## src/rtl/zion_clr_en_dff_pipe.sv

```systemverilog
// zion_clr_en_dff_pipe
//   Elastic register pipe of DEPTH stages with valid/ready handshake on both
//   sides, a global enable that freezes the pipe, a synchronous flush, and a
//   registered occupancy count. Empty stages collapse, so a beat advances
//   whenever the stage ahead of it is empty or is itself advancing.
//
// Ports
//   clk   : clock, all state changes on the rising edge
//   rst   : asynchronous reset, active low
//   iEn   : global enable; low freezes every stage and blocks both handshakes
//   iClr  : synchronous flush; empties the pipe and reloads INI_DATA
//   iVld  : upstream beat valid
//   iDat  : upstream beat data
//   oRdy  : upstream may transfer this cycle (combinational from iRdy)
//   oVld  : downstream beat valid
//   oDat  : downstream beat data (last stage)
//   iRdy  : downstream accepts this cycle
//   oCnt  : number of occupied stages, registered
module zion_clr_en_dff_pipe #(
    parameter int unsigned      WIDTH    = 8,
    parameter int unsigned      DEPTH    = 2,
    parameter logic [WIDTH-1:0] INI_DATA = '0
) (
    input  logic                       clk,
    input  logic                       rst,
    input  logic                       iEn,
    input  logic                       iClr,
    input  logic                       iVld,
    input  logic [WIDTH-1:0]           iDat,
    output logic                       oRdy,
    output logic                       oVld,
    output logic [WIDTH-1:0]           oDat,
    input  logic                       iRdy,
    output logic [$clog2(DEPTH+1)-1:0] oCnt
);

    localparam int unsigned CW = $clog2(DEPTH + 1);

    if (WIDTH < 1 || DEPTH < 1 || $bits(INI_DATA) > WIDTH) begin : gParamCheck
        $error("zion_clr_en_dff_pipe: illegal parameters WIDTH=%0d DEPTH=%0d", WIDTH, DEPTH);
`ifdef CHECK_ERR_EXIT
        $fatal(1, "zion_clr_en_dff_pipe: parameter check failed");
`endif
    end

    logic                 act;
    logic                 room;
    logic                 inXfer;
    logic                 outXfer;
    logic [DEPTH-1:0]     v;
    logic [DEPTH-1:0]     mv;
    logic [DEPTH-1:0]     srcV;
    logic [WIDTH-1:0]     d    [DEPTH];
    logic [WIDTH-1:0]     srcD [DEPTH];
    logic [CW-1:0]        cnt;

    // rst is folded in so that oRdy reads low while reset is asserted.
    assign act = iEn & ~iClr & rst;

    // mv[k] = act & (!v[k] | mv[k+1]) unrolled from the output end: a stage
    // may advance if any stage at or ahead of it is empty, or the sink is
    // ready. The running 'room' term avoids a self-referencing vector.
    always_comb begin
        room = iRdy;
        mv   = '0;
        for (int unsigned i = 0; i < DEPTH; i++) begin
            room              = room | ~v[DEPTH-1-i];
            mv[DEPTH-1-i]     = act & room;
        end
    end

    // Source of each stage: upstream port for stage 0, previous stage otherwise.
    always_comb begin
        srcV[0] = iVld;
        srcD[0] = iDat;
        for (int unsigned k = 1; k < DEPTH; k++) begin
            srcV[k] = v[k-1];
            srcD[k] = d[k-1];
        end
    end

    assign oRdy    = mv[0];
    assign oVld    = v[DEPTH-1] & act;
    assign oDat    = d[DEPTH-1];
    assign oCnt    = cnt;
    assign inXfer  = iVld & oRdy;
    assign outXfer = oVld & iRdy;

    always_ff @(posedge clk or negedge rst) begin
        if (!rst) begin
            v   <= '0;
            cnt <= '0;
            for (int unsigned k = 0; k < DEPTH; k++) begin
                d[k] <= INI_DATA;
            end
        end else if (iClr) begin
            v   <= '0;
            cnt <= '0;
            for (int unsigned k = 0; k < DEPTH; k++) begin
                d[k] <= INI_DATA;
            end
        end else if (iEn) begin
            for (int unsigned k = 0; k < DEPTH; k++) begin
                if (mv[k]) begin
                    v[k] <= srcV[k];
                    // Data of an empty source is not copied; the stage keeps its word.
                    if (srcV[k]) begin
                        d[k] <= srcD[k];
                    end
                end
            end
            case ({inXfer, outXfer})
                2'b10:   cnt <= cnt + CW'(1);
                2'b01:   cnt <= cnt - CW'(1);
                default: cnt <= cnt;
            endcase
        end
    end

endmodule

```

## config.mk

```make
export PLATFORM = asap7
export DESIGN_NAME = zion_clr_en_dff_pipe
export DESIGN_NICKNAME = d
export VERILOG_FILES = /design/src/rtl/zion_clr_en_dff_pipe.sv
export SDC_FILE = /design/constraint.sdc
export NUM_CORES = 1
export LEC_CHECK = 0
export BUFFER_PORTS_ARGS = -buffer_cell BUFx3_ASAP7_75t_R
export CORE_AREA = 1 1 7.7 7.9
export CORNER = WC
export CTS_CLUSTER_DIAMETER = 15
export DETAILED_ROUTE_END_ITERATION = 16
export DIE_AREA = 0 0 8.7 8.9
export MAX_ROUTING_LAYER = M5
export SYNTH_ARGS = -nofsm -noshare
export SYNTH_HDL_FRONTEND = slang
export SYNTH_SLANG_ARGS = --single-unit
```

## constraint.sdc

```tcl
# times in ps, capacitances in fF
create_clock -name clk -period 480 [get_ports clk]
set_clock_uncertainty 15 [all_clocks]
set_input_delay 72 -clock clk [delete_from_list [all_inputs] [get_ports clk]]
set_output_delay 72 -clock clk [all_outputs]
set_load 1 [all_outputs]
```

---- Yosys cells after proc, flatten, opt, wreduce, memory -nomap -nowiden ----
Cells that the tools add are included.
word-level totals
  register bits after elaboration ......... 20
  input port bits ......................... 14
  output and inout bits ................... 12
  logic and storage cells ................. 45
cells by class
  add/sub/neg operators ................... 2
  eq/ne operators ......................... 2
  multiplexer cells ....................... 13
  bitwise logic cells ..................... 12
  reduce and logical (&&, ||, !) cells .... 11
operators by type and width
  cell                                              count
  two-way mux 16 bit                                2
  two-way mux 8 bit                                 4
  nonzero test 2 bit                                5
  two-way mux 2 bit                                 4
  AND 1 bit                                         7
  AND reduction 2 bit                               3
  AND reduction 3 bit                               2
  case mux 2 bit (2 select lines)                   1
  inverter 1 bit                                    3
  nonzero test 3 bit                                1
  adder 2 x 1 -> 2 bit, second input constant       1
  == test 2 x 1 -> 1 bit, second input constant     1
  == test 2 bit, second input constant              1
  two-way mux 1 bit                                 2
  bitwise OR 1 bit                                  2
  subtractor 2 x 1 -> 2 bit, second input constant  1

---- Longest topological paths before layout ----
Gate-level depths: netlist (run 1).
  depth in word-level cells ............... 9
  gate-level depth with buffers ........... 7
  gate-level depth less buffers ........... 4

---- Least setup slack after synthesis (run 1) ----
No wires, ideal clock.
  path type ............................... flip-flop to flip-flop
  from .................................... register v[1]
  to ...................................... register d, in the netlist oDat[5]
  library setup time ...................... 33.0 ps
  arrival time ............................ 328.2 ps
  data required time ...................... 432.0 ps
  setup slack ............................. 103.8 ps
  cell stages (with the launch flop) ...... 8
  buffers on the path ..................... 3
  period minus slack after synthesis ...... 376.2 ps
  cell sequence ........................... DFFASRHQNx1 BUFx6f NOR2x1 NOR3x2 BUFx4f NAND2x1 OA211x2 BUFx3
between the ends
  longest elaborated chain between the ends .. 5
RTL lines
  what                              RTL line  RTL
  start: declaration                50        logic [DEPTH-1:0] v;
  start signal: indexed assignment  105       v[k] <= srcV[k];
  inverter 1 bit                    67        room = room | ~v[DEPTH-1-i];
  bitwise OR 1 bit                  67
  AND 1 bit                         68        mv[DEPTH-1-i] = act & room;
  nonzero test 2 bit (no line)      --
  AND reduction 3 bit (no line)     --
  end signal: indexed assignment    108       d[k] <= srcD[k];
  end: declaration                  53        logic [WIDTH-1:0] d [DEPTH];
No other way between the ends.
A chain may end at the register's enable or synchronous reset.

---- Worst setup path after layout (run 1) ----
  from .................................... register v[1]
  to ...................................... output oRdy
between the ends
  longest elaborated chain between the ends .. 4
RTL lines
  what                            RTL line  RTL
  inverter 1 bit                  67
  bitwise OR 1 bit (2 in series)  67
  AND 1 bit                       68
  end: declaration                30        output logic oRdy,
No other way between the ends.

==> flow_summary.yaml, run 1 <==
run_status:
  status: "finished, final reports clean"
timing:
  tns_ps: 0
  rsz0062_at_grt: "false"
  relSlewSlack: 0.631
  finalHoldViolCount: 0
  fin_crit_sh: 0.886
  fin_crit_ps: 425
  finalSetupViolations: 0
  tightest_slew_ps: 118
  maxSlewViolCount: 0
  fmax_mhz: 2350
  worst_slack_ps: 54.6
  holdWs_ps: 8.47
global_route:
  grt_pass1_wl_um: 467
  grt_max_degree: 23
  grt_use_total: 0.0616
  first_global_vias: 1077
  grt-ovfl-total: 0
placed_design:
  dp_hpwl_um: 215
  place_inst: 201
  pre_cts_ws_ps: 77.2
  placed_area_um2: 19.7
  io_buffers: 25
  place_congestion: 0.510
floorplanning:
  dieHeight_um: 8.90
  start_util: 0.378
  dieArea_um2: 77.4
  row_count: 25
  dieWidth_um: 8.70
  fp.coreArea_um2: 44.8
  io_pins: 26
route:
  first_pass_iters: 2
  first_iter_violations: 12
  drt_drc_violations_left: 0
  ant_nets: 0
  drt_wl_total_um: 280
  via_count: 1124
  viasPerCell: 5.43
  wl_per_cell_um: 1.35
power_and_ir_drop:
  p_leak_nw: 210
  power_density_nw_per_um2: 2820
  irDropWorstVdd_mv: 0.647
  total_power_uw: 57.2
yosys:
  synth-seq-area-share: 0.448
  syn-cell-area_um2: 16.9
  avgSynthCellArea_um2: 0.134
  synthCells: 126
  synth_seq_cells: 20
  netlist-cell-type-count: 24
  synthFlopType: "DFFASRHQNx1"
  yosys_warnings: 1
  ys_async_sr_fraction: 1.00
finish:
  final_common_cell: "BUFx3"
  syn_to_final_growth_pct: 19.7
  final_area_um2: 20.3
  antenna_cells: 0
  instances_no_fill: 207
  final_cell_mix: "25 x BUFx3, 21 x INVx1, 20 x DFFASRHQNx1, 20 x TIEHIx1"
  drive_gt1_frac: 0.299
  finalNetCount: 172
  fin_util: 0.452
critical_path:
  crit_arrival_ps: 338
  slowest_delay_ps: 142
  crit_family: "flip-flops"
  crit_slowest_cell: "DFFASRHQNx1"
  crit_chain: "OR3x1, AND4x1, BUFx3"
  crit_type: "reg -> out"
  critPathRequiredTime_ps: 393
  crit_path_end_kind: "output pin"
  cp-start-kind: "flop"
  worst-path-max-fanout: 7
  crit_buf_inv: 1
hold_path:
  hold_class: "in -> reg"
cts:
  clock-root-buffer: "BUFx2"
  cts_tree: "built"
  insertion_delay_ps: 67
  cts.clk_slew.worst_paths_ps: 52
  h-tree-depth: 1
  cts_buffers: 3
  clock-sinks: 20
  clockBufferDepth: 2
  post_cts_resized: 0
flow_run:
  drv_cap: 0
## logic make-up (layout without fill, tap and decap cells)
kind of cell	after synthesis	after routing	share of synthesized area
buffers and inverters	43	55	0.166
AOI/OAI and AO/OA	21	21	0.131
and+or+nand+nor	41	41	0.253
other	1	20	0.00258
DFF	20	20	0.448
## worst paths after layout
check | from | end | slack [ps] | cells after the start
hold / removal | iDat[5] | d[13] | 8 | 2
min in group asynchronous | rst | v[0] | 32 | 3
max in group asynchronous | rst | oDat[6] | 350 | 3
setup / recovery | v[1] | oRdy | 55 | 3
setup reg to reg | v[1] | oCnt[1] | 68 | 4
hold reg to reg | oDat[1] | oDat[1] | 103 | 2
## synth_stat cells, types with 2 or more instances
| master | count | area (um2) |
|---|---|---|
| AND2x2 | 2 | 0.175 |
| AND3x1 | 10 | 0.875 |
| AND4x1 | 3 | 0.306 |
| AO21x1 | 10 | 0.875 |
| BUFx2 | 16 | 1.17 |
| BUFx3 | 2 | 0.175 |
| BUFx6f | 3 | 0.437 |
| DFFASRHQNx1 | 20 | 7.58 |
| INVx1 | 21 | 0.919 |
| NAND2x1 | 10 | 0.875 |
| NOR2x1 | 4 | 0.350 |
| OA211x2 | 8 | 0.933 |
| OAI22x1 | 2 | 0.292 |
| OR3x1 | 3 | 0.262 |
| OR4x1 | 2 | 0.204 |
| OR5x1 | 2 | 0.233 |
## sequential cells by signal, summed over array words and instances (netlist names)
name / cells
d: 8
oDat: 8
oCnt: 2
v: 2
## power by group
part | switching (mW) | internal, mW | total, mW
clock | 0.0114 | 0.0105 | 0.0219
combinational | 0.00599 | 0.00470 | 0.0109
sequential | 0.000870 | 0.0236 | 0.0245
total | 0.0182 | 0.0388 | 0.0572
## layer usage
metal	wire, um	GRT usage	share of wire	vias up
M1	-	-	-	442
M2	109	0.0993	0.39	613
M3	141	0.0997	0.50	55
M4	19	0.0143	0.068	14
M5	8	0.0159	0.029	0
M6	0	-	0	0
M7	0	-	0	-
## repair_timing
action / CTS / global route
hold buffers: 2 / 0
hold endpoints to repair: 2 / 0
setup buffers: 0 / 0
## final cells by class
cell class | count | area, um2
clock buffer | 4 | 0.394
fill | 252 | 24.6
inverter | 21 | 0.919
multi-input combinational | 62 | 6.50
sequential | 20 | 7.58
tap | 50 | 1.46
tie | 20 | 0.875
timing repair buffer | 30 | 2.55
Power figures use the tool's default switching activity.
==> run 2: changes to the inputs <==
clock period = 530 ps   (was 480 ps; I/O delays follow)
==> flow_summary.yaml, run 2 (synthesis gave the netlist of run 1 again) <==
finish:
  final_cell_mix: "25 x BUFx3, 21 x INVx1, 20 x DFFASRHQNx1, 20 x TIEHIx1"
  antenna_cells: 0
  syn_to_final_growth_pct: 17.8
  finalNetCount: 169
  final_area_um2: 20.0
  instances_no_fill: 204
  final_common_cell: "BUFx3"
  drive_gt1_frac: 0.286
global_route:
  grt_use_total: 0.0611
  first_global_vias: 1078
  grt-ovfl-total: 0
  grt_max_degree: 26
  grt_pass1_wl_um: 470
critical_path:
  r2r_start: "v[0]"
  crit_chain: "OR3x1, AND4x1, BUFx3"
  crit_slowest_cell: "DFFASRHQNx1"
  worst-path-max-fanout: 5
  slowest_delay_ps: 146
  crit_buf_inv: 1
  crit_path_end_kind: "output pin"
  crit_type: "reg -> out"
  crit_arrival_ps: 344
  reg2reg_slack_ps: 115
  startpoint: "v[0]"
  crit_family: "flip-flops"
  cp-start-kind: "flop"
  critPathRequiredTime_ps: 436
floorplanning:
  dieArea_um2: 77.4
  dieWidth_um: 8.70
  row_count: 25
  start_util: 0.378
  fp.coreArea_um2: 44.8
  io_pins: 26
  dieHeight_um: 8.90
route:
  drt_wl_total_um: 278
  wl_per_cell_um: 1.36
  viasPerCell: 5.59
  first_pass_iters: 2
  via_count: 1141
  first_iter_violations: 20
  ant_nets: 0
  drt_drc_violations_left: 0
cts:
  clock-sinks: 20
  post_cts_resized: 0
  clock-root-buffer: "BUFx2"
  cts_buffers: 3
  clockBufferDepth: 2
  cts.clk_slew.worst_paths_ps: 58
  h-tree-depth: 1
  cts_tree: "built"
  insertion_delay_ps: 70
timing:
  rsz0062_at_grt: "false"
  tns_ps: 0
  relSlewSlack: 0.627
  maxSlewViolCount: 0
  fmax_mhz: 2280
  fin_crit_sh: 0.828
  fin_crit_ps: 439
  finalHoldViolCount: 0
  finalSetupViolations: 0
  tightest_slew_ps: 119
  holdWs_ps: 11.4
placed_design:
  placed_area_um2: 19.6
  place_inst: 199
  io_buffers: 25
  place_congestion: 0.527
  dp_hpwl_um: 210
power_and_ir_drop:
  power_frac_seq: 0.460
  irDropWorstVdd_mv: 0.639
  p_int_uw: 30.6
  p_sw_uw: 17.5
  switching_share: 0.362
  p_leak_nw: 204
  power_density_nw_per_um2: 2420
  pwr-share-clk: 0.344
  p_comb_frac: 0.196
run_status:
  status: "finished, final reports clean"
flow_run:
  drv_cap: 0
hold_path:
  hold_class: "in -> reg"
  hold_start: "iDat[0]"
[run 2: cell type report]
cell class                 count  area, um2
multi-input combinational     62       6.50
clock inverter                 1     0.0729
tap                           50       1.46
timing repair buffer          27       2.33
sequential                    20       7.58
clock buffer                   3      0.219
fill                         247       24.9
tie                           20      0.875
inverter                      21      0.919
[run 2: layer usage]
layer | vias up | routed length [um] | global-route usage | part of all wire
M1 | 436 | - | - | -
M7 | - | 0 | - | 0
M3 | 60 | 136 | 0.0947 | 0.49
M6 | 0 | 0 | - | 0
M4 | 19 | 23 | 0.0159 | 0.083
M2 | 626 | 103 | 0.0973 | 0.37
M5 | 0 | 15 | 0.0210 | 0.054
[run 2: worst paths after layout]
path	cells after the start	endpoint
setup reg to reg	4	oCnt[1]
hold / removal	2	d[8]
hold reg to reg	2	oDat[5]
setup / recovery	3	oRdy
min in group asynchronous	2	oDat[7]
max in group asynchronous	2	v[1]
[run 2: what timing repair did]
item / CTS / global route
setup buffers: 0 / 0
endpoints found under the hold margin: 20 / 0
hold buffers: 1 / 0
[run 2: stage by stage]
stage          total power [mW]  setup slack, ps  utilization
2_1_floorplan            0.0291              154            -
3_3_place_gp             0.0323              126        0.437
3_5_place_dp             0.0324              118        0.437
4_1_cts                  0.0487             89.2        0.445
5_1_grt                  0.0505             79.1        0.445
6_report                 0.0483             91.3        0.445
[run 2: worst reg2reg max path, stage by stage, from the launching register on]
cell and delay (ps):
DFFASRHQNx1 142, OR3x1 51, AND5x2 86, AND5x1 69, OR4x1 27
[run 2: power by group through the flow]
stage | Clock (mW) | Sequential, mW | Combinational, mW
finish | 0.0166 | 0.0222 | 0.00949
global route | 0.0181 | 0.0223 | 0.0101
CTS | 0.0169 | 0.0223 | 0.00953
detailed placement | 0 | 0.0229 | 0.00942
global placement | 0 | 0.0229 | 0.00933
floorplan | 0 | 0.0226 | 0.00651
